File: config.mk
export PLATFORM = ihp-sg13g2
export DESIGN_NAME = egress_arbiter
export DESIGN_NICKNAME = d
export VERILOG_FILES = /design/src/rtl/egress_arbiter.sv
export SDC_FILE = /design/constraint.sdc
export NUM_CORES = 1
export LEC_CHECK = 0
export BUFFER_PORTS_ARGS = -buffer_cell sg13g2_buf_2
export CAP_MARGIN = 20
export CORE_ASPECT_RATIO = 0.7
export CORE_MARGIN = 30
export CORE_UTILIZATION = 55
export DETAILED_ROUTE_END_ITERATION = 7
export PLACE_DENSITY_LB_ADDON = 0.1
export SETUP_SLACK_MARGIN = 0.5
export SLEW_MARGIN = 20
export SYNTH_ARGS = -nofsm -noshare
export SYNTH_HDL_FRONTEND = slang
export SYNTH_SLANG_ARGS = --single-unit
File: constraint.sdc
create_clock -name clk -period 3.15 [get_ports clk]
set_input_delay 0.315 -clock clk [delete_from_list [all_inputs] [get_ports clk]]
set_output_delay 0.315 -clock clk [all_outputs]
set_load 0.1 [all_outputs]
File: src/rtl/egress_arbiter.sv
// egress_arbiter: drains eight FWFT FIFOs into one registered valid/ready stream,
// round-robin with bounded bursts, tagging each word with its source port.
module egress_arbiter #(
    parameter int N_PORTS = 8,
    parameter int DATA_W  = 32,
    parameter int BURST   = 4
) (
    input  logic                      clk,
    input  logic                      reset_n,
    input  logic [N_PORTS-1:0]        fifo_empty,
    input  logic [N_PORTS*DATA_W-1:0] fifo_data,
    output logic [N_PORTS-1:0]        fifo_pop,
    input  logic                      out_ready,
    output logic [DATA_W-1:0]         dataout,
    output logic                      dataValid,
    output logic [2:0]                address,
    output logic                      busy
);
    typedef enum logic {IDLE, SERVE} state_t;
    state_t            state, state_nxt;
    logic [2:0]        rr_ptr, grant, sel, idx, pop_idx;
    logic [4:0]        burst_cnt;
    logic              any, load_en, eob, do_pop;
    logic [DATA_W-1:0] heads [N_PORTS];
    for (genvar g = 0; g < N_PORTS; g++) begin : g_head
        assign heads[g] = fifo_data[g*DATA_W +: DATA_W];
    end
    assign load_en = !dataValid || out_ready;
    assign eob     = fifo_empty[grant] || burst_cnt == 5'(BURST);
    assign any     = ~&fifo_empty;
    assign pop_idx = state == IDLE ? sel : grant;
    assign do_pop  = state == IDLE ? load_en && any : load_en && !eob;
    // Scanning downwards leaves the first non-empty port at or after rr_ptr in sel
    always_comb begin
        sel = rr_ptr;
        idx = rr_ptr;
        for (int k = N_PORTS - 1; k >= 0; k--) begin
            idx = rr_ptr + 3'(k);
            if (!fifo_empty[idx]) sel = idx;
        end
    end
    always_ff @(posedge clk) begin
        if (!reset_n) state <= IDLE;
        else state <= state_nxt;
    end
    always_comb begin
        state_nxt = state == IDLE ? (do_pop ? SERVE : IDLE) : (eob ? IDLE : SERVE);
    end
    always_comb begin
        fifo_pop = (reset_n && do_pop) ? {{(N_PORTS-1){1'b0}}, 1'b1} << pop_idx : '0;
        busy     = state == SERVE;
    end
    always_ff @(posedge clk) begin
        if (!reset_n) begin
            dataout   <= '0;
            dataValid <= 1'b0;
            address   <= '0;
            rr_ptr    <= '0;
            burst_cnt <= '0;
            grant     <= '0;
        end else begin
            if (load_en) dataValid <= do_pop;
            if (do_pop) begin
                dataout <= heads[pop_idx];
                address <= pop_idx;
            end
            if (state == IDLE && do_pop) begin
                grant     <= sel;
                burst_cnt <= 5'd1;
            end else if (state == SERVE && eob) begin
                rr_ptr    <= grant + 3'd1;
                burst_cnt <= '0;
            end else if (do_pop) begin
                burst_cnt <= burst_cnt + 5'd1;
            end
        end
    end
endmodule

File: ihp-sg13g2_excerpts/config.mk
# Excerpt of ihp-sg13g2/config.mk
# The design's config.mk overrides what is set with ?=.
export DONT_USE_CELLS += \
sg13g2_lgcp_1 \
sg13g2_sighold \
sg13g2_slgcp_1 \
sg13g2_dfrbp_2
export IO_PLACER_V ?= Metal2
export IO_PLACER_H ?= Metal3
export MIN_ROUTING_LAYER    ?= Metal2
export MAX_ROUTING_LAYER    ?= Metal5
File: ihp-sg13g2_excerpts/tech.lef
# Excerpt of ihp-sg13g2/lef/sg13g2_tech.lef
LAYER Metal2
  TYPE ROUTING ;
  DIRECTION VERTICAL ;
  PITCH 0.48 ;
  WIDTH 0.20 ;
END Metal2
LAYER Metal3
  TYPE ROUTING ;
  DIRECTION HORIZONTAL ;
  PITCH 0.42 ;
  WIDTH 0.20 ;
END Metal3
LAYER Metal4
  TYPE ROUTING ;
  DIRECTION VERTICAL ;
  PITCH 0.48 ;
  WIDTH 0.20 ;
END Metal4
LAYER Metal5
  TYPE ROUTING ;
  DIRECTION HORIZONTAL ;
  PITCH 0.42 ;
  WIDTH 0.20 ;
END Metal5
# Excerpt of ihp-sg13g2/lef/sg13g2_stdcell.lef
SITE CoreSite
  CLASS CORE ;
  SIZE 0.48 BY 3.78 ;
END CoreSite
File: ihp-sg13g2_excerpts/setRC.tcl
# Excerpt of ihp-sg13g2/setRC.tcl
# Resistance in kohm and capacitance in pF, per um of wire. Final timing uses extracted values instead.
set_layer_rc -layer Metal2 -resistance 2.53519E-03 -capacitance 1.69121E-04
set_layer_rc -layer Metal3 -resistance 1.54329E-03 -capacitance 1.82832E-04
set_layer_rc -layer Metal4 -resistance 6.31424E-04 -capacitance 1.66454E-04
set_layer_rc -layer Metal5 -resistance 6.84051E-04 -capacitance 8.57431E-05
set_wire_rc -signal -resistance 2.07259E-03 -capacitance 1.73072E-04
set_wire_rc -clock -resistance 2.48603E-03 -capacitance 1.44812E-04
File: ihp-sg13g2_excerpts/cells.lib
/* An excerpt, not the whole library; the values are those that the flow read. Cells: for some kinds
   of gate, the type with the most total area after synthesis. Some cells of the worst setup path
   after layout are included. Some of that path's arcs have their delay table, in full. Of an arc's
   conditions, only those that set its delay on the path are kept. Other cells, attributes and
   tables are omitted. */
/* ihp-sg13g2/lib/sg13g2_stdcell_typ_1p20V_25C.lib */
library (sg13g2_stdcell_typ_1p20V_25C) {
  delay_model : table_lookup;
  capacitive_load_unit (1,pf);
  leakage_power_unit : "1pW";
  time_unit : "1ns";
  voltage_unit : "1V";
  input_threshold_pct_fall : 50;
  input_threshold_pct_rise : 50;
  nom_temperature : 25;
  nom_voltage : 1.2;
  output_threshold_pct_fall : 50;
  output_threshold_pct_rise : 50;
  slew_lower_threshold_pct_fall : 20;
  slew_lower_threshold_pct_rise : 20;
  slew_upper_threshold_pct_fall : 80;
  slew_upper_threshold_pct_rise : 80;
  operating_conditions (sg13g2_stdcell_typ_1p20V_25C) {
    process : 1;
    temperature : 25;
    voltage : 1.2;
  }
  lu_table_template (TIMING_DELAY_7x7ds1) {
    variable_1 : input_net_transition;
    variable_2 : total_output_net_capacitance;
  }
  cell (sg13g2_a21oi_2) {
    area : 14.5152;
    pin (Y) {
      direction : "output";
      function : "!((A1*A2)+B1)";
      timing () {
        related_pin : "A1";
        timing_sense : negative_unate;
        timing_type : combinational;
        cell_rise (TIMING_DELAY_7x7ds1) {
          index_1 ("0.0186, 0.0966, 0.174, 0.3294, 0.6408, 1.263, 2.5074");
          index_2 ("0.001, 0.0468, 0.078, 0.1296, 0.216, 0.36, 0.6");
          values ( \
            "0.0426892, 0.17852, 0.269002, 0.418546, 0.668609, 1.08553, 1.78121", \
            "0.0672979, 0.210893, 0.301835, 0.45173, 0.702437, 1.11971, 1.81559", \
            "0.0802396, 0.238021, 0.330107, 0.480263, 0.7311, 1.14825, 1.84389", \
            "0.0951889, 0.285704, 0.384, 0.537452, 0.789222, 1.20678, 1.90207", \
            "0.110399, 0.361723, 0.476112, 0.64425, 0.905577, 1.32634, 2.02224", \
            "0.124845, 0.46811, 0.612654, 0.813549, 1.10723, 1.55231, 2.25791", \
            "0.1438, 0.608124, 0.804323, 1.06648, 1.4228, 1.93615, 2.69882" \
          );
        }
      }
    }
    pin (A1) {
      direction : "input";
      capacitance : 0.00581304;
    }
    pin (A2) {
      direction : "input";
      capacitance : 0.00608028;
    }
    pin (B1) {
      direction : "input";
      capacitance : 0.00564011;
    }
  }
  cell (sg13g2_a221oi_1) {
    area : 14.5152;
    cell_leakage_power : 157.856;
    pin (Y) {
      direction : "output";
      function : "!((A1*A2)+(B1*B2)+C1)";
    }
    pin (A1) {
      direction : "input";
      capacitance : 0.00296655;
    }
    pin (A2) {
      direction : "input";
      capacitance : 0.00300247;
    }
    pin (B1) {
      direction : "input";
      capacitance : 0.00292453;
    }
    pin (B2) {
      direction : "input";
      capacitance : 0.00302059;
    }
    pin (C1) {
      direction : "input";
      capacitance : 0.0028559;
    }
  }
  cell (sg13g2_dfrbpq_1) {
    area : 48.9888;
    cell_leakage_power : 510.516;
    pin (Q) {
      direction : "output";
      function : "IQ";
    }
    pin (CLK) {
      direction : "input";
      capacitance : 0.00276968;
    }
    pin (D) {
      direction : "input";
      capacitance : 0.00141962;
    }
    pin (RESET_B) {
      direction : "input";
      capacitance : 0.00508666;
    }
    ff (IQ,IQN) {
      clear : "RESET_B'";
      clocked_on : "CLK";
      next_state : "D";
    }
  }
  cell (sg13g2_mux4_1) {
    area : 38.1024;
    cell_leakage_power : 464.975;
    pin (X) {
      direction : "output";
      function : "(A0*(!S0*!S1))+(A1*(S0*!S1))+(A2*(!S0*S1))+(A3*(S0*S1))";
    }
    pin (A0) {
      direction : "input";
      capacitance : 0.0027824;
    }
    pin (A1) {
      direction : "input";
      capacitance : 0.00275974;
    }
    pin (A2) {
      direction : "input";
      capacitance : 0.00278105;
    }
    pin (A3) {
      direction : "input";
      capacitance : 0.00284281;
    }
    pin (S0) {
      direction : "input";
      capacitance : 0.00824878;
    }
    pin (S1) {
      direction : "input";
      capacitance : 0.00501805;
    }
  }
  cell (sg13g2_o21ai_1) {
    area : 9.072;
    cell_leakage_power : 126.64;
    pin (Y) {
      direction : "output";
      function : "!((A1+A2)*B1)";
      timing () {
        related_pin : "B1";
        timing_sense : negative_unate;
        timing_type : combinational;
        when : "(!A1 * A2)";
        cell_fall (TIMING_DELAY_7x7ds1) {
          index_1 ("0.0186, 0.0966, 0.174, 0.3294, 0.6408, 1.263, 2.5074");
          index_2 ("0.001, 0.0234, 0.039, 0.0648, 0.108, 0.18, 0.3");
          values ( \
            "0.0305325, 0.125421, 0.189685, 0.295857, 0.473533, 0.769475, 1.2627", \
            "0.0513187, 0.164905, 0.230136, 0.336448, 0.514298, 0.81075, 1.30396", \
            "0.0623565, 0.198658, 0.268314, 0.376429, 0.554242, 0.850408, 1.34397", \
            "0.0764785, 0.250706, 0.332275, 0.450627, 0.633447, 0.929889, 1.42266", \
            "0.0946925, 0.325776, 0.429484, 0.57201, 0.778373, 1.08925, 1.58432", \
            "0.116567, 0.429012, 0.565673, 0.750947, 1.00547, 1.36629, 1.89842", \
            "0.139551, 0.558188, 0.747135, 0.995308, 1.33004, 1.78661, 2.42144" \
          );
        }
      }
    }
    pin (A1) {
      direction : "input";
      capacitance : 0.00337155;
    }
    pin (A2) {
      direction : "input";
      capacitance : 0.0033406;
    }
    pin (B1) {
      direction : "input";
      capacitance : 0.00320963;
    }
  }
}
After elaboration in Yosys (flattened, before gate mapping)
Index checks and enable logic that the tools add are counted.
{"block": "op_classes", "bitwise": 4, "shift": 1, "muxes": 38, "n_lt_le_gt_ge": 10, "n_reduce_logical": 14, "addsub": 9, "n_eq_ne": 1}
{"op": "$bmux 32 s3", "count": 1}
{"op": "$mux 32", "count": 2}
{"op": "$lt 3x4->1 const B", "count": 9}
{"op": "$bmux 1 s3", "count": 9}
{"op": "$mux 3", "count": 9}
{"op": "$mux 1", "count": 16}
{"op": "$add 3x3->3 const B", "count": 4}
{"op": "$mux 8", "count": 1}
{"op": "$reduce_and 8->1", "count": 1}
{"op": "$shl 1x3->8 const A", "count": 1}
{"op": "$add 3x1->3 const B", "count": 2}
{"op": "$add 3x2->3 const B", "count": 2}
{"op": "$add 5x1->5 const B", "count": 1}
{"op": "$eq 5x3->1 const B", "count": 1}
{"op": "$logic_and 1x1->1", "count": 5}
{"op": "$ge 4x4->1 const B", "count": 1}
{"op": "$not 3->4", "count": 1}
{"op": "$logic_not 1->1", "count": 3}
{"op": "$not 1->1", "count": 3}
{"op": "$reduce_bool 3->1", "count": 1}
{"op": "$reduce_or 3->1", "count": 1}
{"op": "$logic_or 1x1->1", "count": 2}
{"op": "$reduce_and 2->1", "count": 1}
{"block": "word_totals", "elab_cells": 85, "in_bits": 267, "output_inout_bits": 45, "register_bits": 48}

Longest topological paths before layout
{"block": "logic_depth", "word_depth": 16, "depth_mapped": 16, "ltp_nobuf": 10}

Worst setup path before layout
No wires, ideal clock.
{"block": "synth_timing", "path_type": "input -> output", "start": "input port fifo_empty[6]", "end": "output port fifo_pop[5]", "n_path_buf": 5, "path_slack_ns": 0.308, "required_time_ns": 2.835, "stages": 14, "arrival_time_ns": 2.527, "path_cell_list": "buf_4 -> buf_4 -> and2_1 -> a221oi_1 -> a22oi_1 -> a221oi_1 -> o21ai_1 -> a21o_1 -> buf_4 -> nand2_2 -> buf_8 -> buf_4 -> nand2_1 -> nor3_1"}
{"block": "synth_via", "elab_chain_len": 13, "word_cells_on_any_way": 37, "classes_between": "shift: 1; mux: 29; reduce/logical: 7"}
{"item": "start: declaration", "line": "10", "rtl": "input logic [N_PORTS-1:0] fifo_empty,"}
{"item": "$bmux 1 s3", "line": "39", "rtl": "if (!fifo_empty[idx]) sel = idx;"}
{"item": "$mux 1 (not written as such)", "line": "39"}
{"item": "$mux 3 (8 in series)", "line": "39"}
{"item": "$mux 3", "line": "31", "rtl": "assign pop_idx = state == IDLE ? sel : grant;"}
{"item": "$shl 1x3->8", "line": "50", "rtl": "fifo_pop = (reset_n && do_pop) ? {{(N_PORTS-1){1'b0}}, 1'b1} << pop_idx : '0;"}
{"item": "$mux 8 *", "line": "50"}
{"item": "end: declaration", "line": "12", "rtl": "output logic [N_PORTS-1:0] fifo_pop,"}
Mark *: on every way between the ends. The rest lies on a longest branch, timed or not. The select of a mux whose other input is x is not followed.

Worst setup path after layout
{"block": "layout_timing", "start": "register rr_ptr[1]", "end": "register dataout[9]"}
{"block": "layout_via", "elab_chain_len": 16, "word_cells_on_any_way": 36, "classes_between": "add/sub: 7; mux: 28; bitwise: 1"}
{"item": "start: declaration", "line": "21", "rtl": "logic [2:0] rr_ptr, grant, sel, idx, pop_idx;"}
{"item": "start signal: assignment", "line": "71", "rtl": "rr_ptr <= grant + 3'd1;"}
{"item": "$add 3x3->3", "line": "38", "rtl": "idx = rr_ptr + 3'(k);"}
{"item": "$bmux 1 s3", "line": "39"}
{"item": "$mux 1 (not written as such)", "line": "39"}
{"item": "$mux 3 (7 in series)", "line": "39"}
{"item": "$mux 3 *", "line": "39"}
{"item": "$mux 3 *", "line": "31"}
{"item": "$not 3->4 (not written as such) *", "line": "64", "rtl": "dataout <= heads[pop_idx];"}
{"item": "$bmux 32 s3 *", "line": "64"}
{"item": "$mux 32 (not written as such) * (2 in series)", "line": "64"}
{"item": "end signal: assignment", "line": "64"}
{"item": "end: declaration", "line": "14", "rtl": "output logic [DATA_W-1:0] dataout,"}
Marks and branches as above.
A chain may end at the register's enable or synchronous reset.

Use of the excerpt's cells after synthesis
{"cell": "dfrbpq_1", "count": 48, "total_area_um2": 2351.5}
{"cell": "mux4_1", "count": 46, "total_area_um2": 1752.7}
{"cell": "a221oi_1", "count": 37, "total_area_um2": 537.1}
{"cell": "o21ai_1", "count": 58, "total_area_um2": 526.2}
{"cell": "a21oi_2", "count": 20, "total_area_um2": 290.3}
{"cell": "other types (33)", "count": 469, "total_area_um2": 5091.0}
{"cell": "total", "count": 678, "total_area_um2": 10548.7}

Worst setup path after layout, arc by arc
With extracted wires. A load is pins plus wire; the timer also models wire resistance, so a delay can differ from the table's value at that load.
{"block": "layout_path_start", "path_type": "register -> register", "launch_clock_arrival_ns": 0.1772}
{"cell": "dfrbpq_2", "arc": "CLK -> Q", "edge_in_out": "rise -> rise", "wire_delay_in_ns": 0.0000, "in_slew_ns": 0.0282, "load_cap_pF": 0.0416, "cell_delay_ns": 0.2353}
{"cell": "buf_2", "arc": "A -> X", "edge_in_out": "rise -> rise", "wire_delay_in_ns": 0.0007, "in_slew_ns": 0.0942, "load_cap_pF": 0.0282, "cell_delay_ns": 0.1344}
{"cell": "mux2_1", "arc": "S -> X", "edge_in_out": "rise -> fall", "wire_delay_in_ns": 0.0004, "in_slew_ns": 0.0682, "load_cap_pF": 0.0283, "cell_delay_ns": 0.2371}
{"cell": "mux4_1", "arc": "A0 -> X", "edge_in_out": "fall -> fall", "wire_delay_in_ns": 0.0004, "in_slew_ns": 0.1046, "load_cap_pF": 0.0026, "cell_delay_ns": 0.2001}
{"cell": "nand3b_1", "arc": "A_N -> Y", "edge_in_out": "fall -> fall", "wire_delay_in_ns": 0.0000, "in_slew_ns": 0.0369, "load_cap_pF": 0.0054, "cell_delay_ns": 0.1104}
{"cell": "a22oi_1", "arc": "B2 -> Y", "edge_in_out": "fall -> rise", "wire_delay_in_ns": 0.0000, "in_slew_ns": 0.0726, "load_cap_pF": 0.0084, "cell_delay_ns": 0.1136}
{"cell": "mux2_1", "arc": "S -> X", "edge_in_out": "rise -> fall", "wire_delay_in_ns": 0.0001, "in_slew_ns": 0.1092, "load_cap_pF": 0.0065, "cell_delay_ns": 0.1918}
{"cell": "a22oi_1", "arc": "B1 -> Y", "edge_in_out": "fall -> rise", "wire_delay_in_ns": 0.0000, "in_slew_ns": 0.0450, "load_cap_pF": 0.0163, "cell_delay_ns": 0.1591}
{"cell": "buf_8", "arc": "A -> X", "edge_in_out": "rise -> rise", "wire_delay_in_ns": 0.0002, "in_slew_ns": 0.1698, "load_cap_pF": 0.0368, "cell_delay_ns": 0.1313}
{"cell": "buf_2", "arc": "A -> X", "edge_in_out": "rise -> rise", "wire_delay_in_ns": 0.0010, "in_slew_ns": 0.0373, "load_cap_pF": 0.0395, "cell_delay_ns": 0.1241}
{"cell": "buf_1", "arc": "A -> X", "edge_in_out": "rise -> rise", "wire_delay_in_ns": 0.0002, "in_slew_ns": 0.0893, "load_cap_pF": 0.0543, "cell_delay_ns": 0.2315}
{"cell": "mux2_1", "arc": "S -> X", "edge_in_out": "rise -> fall", "wire_delay_in_ns": 0.0007, "in_slew_ns": 0.2254, "load_cap_pF": 0.0042, "cell_delay_ns": 0.2129}
{"cell": "a221oi_1", "arc": "A2 -> Y", "edge_in_out": "fall -> rise", "wire_delay_in_ns": 0.0000, "in_slew_ns": 0.0378, "load_cap_pF": 0.0044, "cell_delay_ns": 0.1565}
{"cell": "o21ai_1", "arc": "B1 -> Y", "edge_in_out": "rise -> fall", "wire_delay_in_ns": 0.0000, "in_slew_ns": 0.1247, "load_cap_pF": 0.0066, "cell_delay_ns": 0.0858}
{"cell": "a21oi_2", "arc": "A1 -> Y", "edge_in_out": "fall -> rise", "wire_delay_in_ns": 0.0000, "in_slew_ns": 0.0654, "load_cap_pF": 0.0042, "cell_delay_ns": 0.0671}
{"block": "layout_capture", "arrival_time_ns": 2.5718, "required_time_ns": 3.2010, "path_slack_ns": 0.6291}

==> results list <==
- Actual transition at the worst max-transition pin: 0.402 ns
* Metal2 Wirelength: 16.4 mm
- During placement, the flow inserted port buffers numbering 311.
* Max-slew headroom at the worst pin: 0.840
- Yosys synthesis warning count: 1
* Total GRT Usage: 0.108
- Drt first pass iters: 4
* Max Clock Freq: 397 MHz
- Wire length of the first global-routing pass: 47.6 mm
- Worst setup margin: 0.629 ns
- Critical path launch point type: register
- The routed layout has 5949 vias.
- Routed wire length per instance: 31.7 µm
* Chip Height: 176 µm
- Pins over their fanout limit: 0
- Clock tree synthesis inserted a total of 9 buffers.
- Worst EP arrival: 2.57 ns
* Hold slack: 0.305 ns
* Vias per cell: 5.62
- The internal portion of the total power is 1970 µW.
- Subtracting the final worst setup slack from the clock period gives 2.52 ns.
- DRT antenna net count: 0
- Cell variety after synth: 38
- Layout Area Growth over Synthesis: 30.3%
- For the worst-skew pair, the clock arrives at the later sink with an insertion delay of 0.18 ns.
- Worst clock skew: 0.00489 ns
* Setup repair after global routing missed its margin: no
- Critical Path Max Stage Delay: 0.24 ns
- Final count of hold timing violations: 0
- After the first detailed-routing iteration, the DRC count stood at 360.
- The H-tree generated during clock tree synthesis spans 3 levels.
- For this block, the routed nets add up to 33.5 mm of wire.
* Slowest cell on the critical path: sg13g2_dfrbpq_2
- Synth Register Bits: 48
- Counting every sink on the clock net gives 48.
* Pwr/cell area: 237 nW/µm²
* DP HPWL: 29.3 mm
- The filler cells instantiated in the layout total 889.
- The number of antenna violations at the first check in global routing was 0.
* Final nets: 1328
- Final core utilization: 0.734
- Core Rows: 30
- Setup-failing EPs final: 0
- DRC violation count after routing: 0
- The initial utilization of the core area, before any placement, comes to 0.563.
- Worst setup EP type: register
- Cell-by-cell trace of the critical path: buf_2, mux2_1, mux4_1, nand3b_1, a22oi_1, mux2_1, a22oi_1, buf_8, buf_2, buf_1, mux2_1, a221oi_1, o21ai_1, a21oi_2
* Largest net degree at the start of global routing: 9
- Number of max-slew violations in the final report: 0
* Switch Pwr: 1290 µW
- Die area: 39700 µm²
* Setup Slack @ Placement: 0.509 ns
- Of the total power, registers draw 0.323.
- N_taps: 0
- In the finished design, the share of the clock period the worst path needs comes to 0.800.
- Of the total power, the share spent switching nets is 0.397.
- The via count of the first global-routing pass is 6401.
- The highest metal layer carrying signal wires in the routed design is Metal4.
- Number of placed instances, taps included: 1044
- Crit-path max FO: 8
* Data required time of the worst path: 3.20 ns
* Core region area: 18700 µm²
- Largest voltage drop on the vdd net: 4660 µV
* Cell seen most often among critical-path stages: sg13g2_mux2_1
- Die boundary width: 226 µm
* Leakage: 0.412 µW
- Share of total power in the clock network: 0.111
- Metal4 Routed Length: 659 µm
- The share of the Yosys chip area taken by registers is 0.223.
* Outcome: finished clean
* Max-capacitance violation count: 0
- Routability Congestion: 0.639
* Total congestion overflow after global routing: 0
- Fin Setup TNS: 0 ns
- After clock tree synthesis, the clock-pin slew on the worst setup and hold paths is 0.03 ns.
- Metal3 WL: 16.4 mm
- Of the cells placed in the final design, the portion with a size suffix greater than 1 is 0.359.
- Post-Syn Area: 10500 µm²
- Counting along the longest clock path gives a buffer depth of 2.
* WS Path Type: register to register
* Master cell of the clock root buffer: sg13g2_buf_8
- Boundary Pins: 312
- The repair_antennas step left the layout with diodes totalling 0.
- Each instance of the synthesized netlist takes up on average 15.6 µm².
- Excluding fillers, the count of instances in the completed layout stands at 1059.
* Path type of the worst min-delay path: register to register
- Post-CTS Hold Buffers: 0
- Power share of the combinational group: 0.566
- Post-Syn Instances: 678
* CTS tree: built
==> per-layer routing <==
metal	global-route usage	vias to the layer above
Metal5	0	-
Metal4	0.000110	0
Metal3	0.192	91
Metal2	0.245	2707
Metal1	-	3151
==> cells by family (layout without fill, tap and decap cells) <==
kind of cell,count (synthesis),count (layout),synth area share
AND/OR/NAND/NOR,195,195,0.163
buffers and inverters,166,500,0.163
XOR/XNOR,10,10,0.0138
other,1,48,0.000688
flip-flops,48,48,0.223
multiplexers,108,108,0.273
AO/OA/AOI/OAI,150,150,0.164
==> state kept, by name, indices dropped and copies added, names as in the netlist <==
register and cells:
busy 1, dataout 32, dataValid 1, burst_cnt 5, grant 3, address 3, rr_ptr 3
==> placed cells by master (no fill, tap or decap), drive strengths merged, types with 35 or more instances in the layout <==
cell type | netlist | final
o21ai | 58 | 58
mux4 | 46 | 46
nand2 | 48 | 48
dfrbpq | 48 | 48
a21oi | 35 | 35
buf | 71 | 405
tiehi | 1 | 48
a221oi | 37 | 37
mux2 | 62 | 62
inv | 95 | 95
nor2 | 41 | 41
==> Yosys cell counts <==
| cell type | n | area share |
|---|---|---|
| sg13g2_and3_1 | 2 | 0.0024 |
| sg13g2_or2_1 | 15 | 0.013 |
| sg13g2_tiehi | 1 | 0.00069 |
| sg13g2_nand3_1 | 13 | 0.011 |
| sg13g2_xor2_1 | 3 | 0.0041 |
| sg13g2_a21oi_2 | 20 | 0.028 |
| sg13g2_buf_2 | 14 | 0.012 |
| sg13g2_o21ai_1 | 58 | 0.050 |
| sg13g2_nor2_2 | 1 | 0.0010 |
| sg13g2_mux2_1 | 61 | 0.10 |
| sg13g2_nand3b_1 | 3 | 0.0036 |
| sg13g2_inv_2 | 1 | 0.00069 |
| sg13g2_a221oi_1 | 37 | 0.051 |
| sg13g2_nor4_2 | 1 | 0.0021 |
| sg13g2_nand2b_2 | 10 | 0.014 |
| sg13g2_buf_4 | 19 | 0.026 |
| sg13g2_a22oi_1 | 5 | 0.0051 |
| sg13g2_nand4_1 | 2 | 0.0021 |
| sg13g2_and2_1 | 23 | 0.020 |
| sg13g2_or4_1 | 1 | 0.0014 |
| sg13g2_nor2b_1 | 6 | 0.0052 |
| sg13g2_buf_1 | 17 | 0.012 |
| sg13g2_xnor2_1 | 7 | 0.0096 |
| sg13g2_nand2_2 | 1 | 0.0010 |
| sg13g2_nand2b_1 | 17 | 0.015 |
| sg13g2_a21oi_1 | 15 | 0.013 |
| sg13g2_dfrbpq_1 | 48 | 0.22 |
| sg13g2_buf_16 | 8 | 0.034 |
| sg13g2_nor2_1 | 40 | 0.028 |
| sg13g2_nor4_1 | 2 | 0.0021 |
| sg13g2_mux2_2 | 1 | 0.0019 |
| sg13g2_inv_1 | 94 | 0.049 |
| sg13g2_mux4_1 | 46 | 0.17 |
| sg13g2_a21o_1 | 15 | 0.018 |
| sg13g2_buf_8 | 13 | 0.029 |
| sg13g2_nor3_1 | 10 | 0.0086 |
| sg13g2_nand2_1 | 47 | 0.032 |
| sg13g2_and3_2 | 1 | 0.0012 |
==> worst max-delay path, delay by kind of cell (launching register included) <==
kind | cells | cell delay, ns
muxes | 4 | 0.84
DFF | 1 | 0.24
AOI/OAI and AO/OA | 5 | 0.59
buffers and inverters | 4 | 0.61
and+or+nand+nor | 1 | 0.11
==> area by class of cell <==
| type | count | area (µm²) | area share |
|---|---|---|---|
| multi-input combinational | 463 | 6500 | 0.473 |
| tie | 48 | 348 | 0.0254 |
| timing repair buffer | 396 | 3810 | 0.277 |
| inverter | 95 | 519 | 0.0378 |
| clock buffer | 9 | 212 | 0.0154 |
| sequential | 48 | 2350 | 0.171 |
==> stage by stage <==
stage / total power (µW) / cell area, µm²
global placement: 2870 / 13400
finish: 3260 / 13700
CTS: 3250 / 13700
detailed placement: 2880 / 13400
floorplan: 2600 / 10900
global route: 3420 / 13700
==> power by group through the flow <==
stage	clock network (µW)	logic (µW)	registers, µW
final	363	1850	1050
after global routing	392	1960	1060
after CTS	367	1830	1050
after detailed placement	0	1820	1060
after global placement	0	1810	1060
after floorplan	0	1160	1440
==> what timing repair did <==
item / CTS / global route
setup buffers: 1 / 5
setup endpoints to repair: 4 / 38
pin swaps: 1 / 1
resized for setup: 2 / 9
==> worst paths after layout <==
kind | start | to | slack, ns | cells past startpoint
worst min-delay path | dataout[8] | dataout[8] | 0.31 | 2
worst max-delay path | rr_ptr[1] | dataout[9] | 0.63 | 14
worst min register to register | dataout[8] | dataout[8] | 0.31 | 2
worst max register to register | rr_ptr[1] | dataout[9] | 0.63 | 14
No activity file was read; power rests on OpenSTA's default activity.
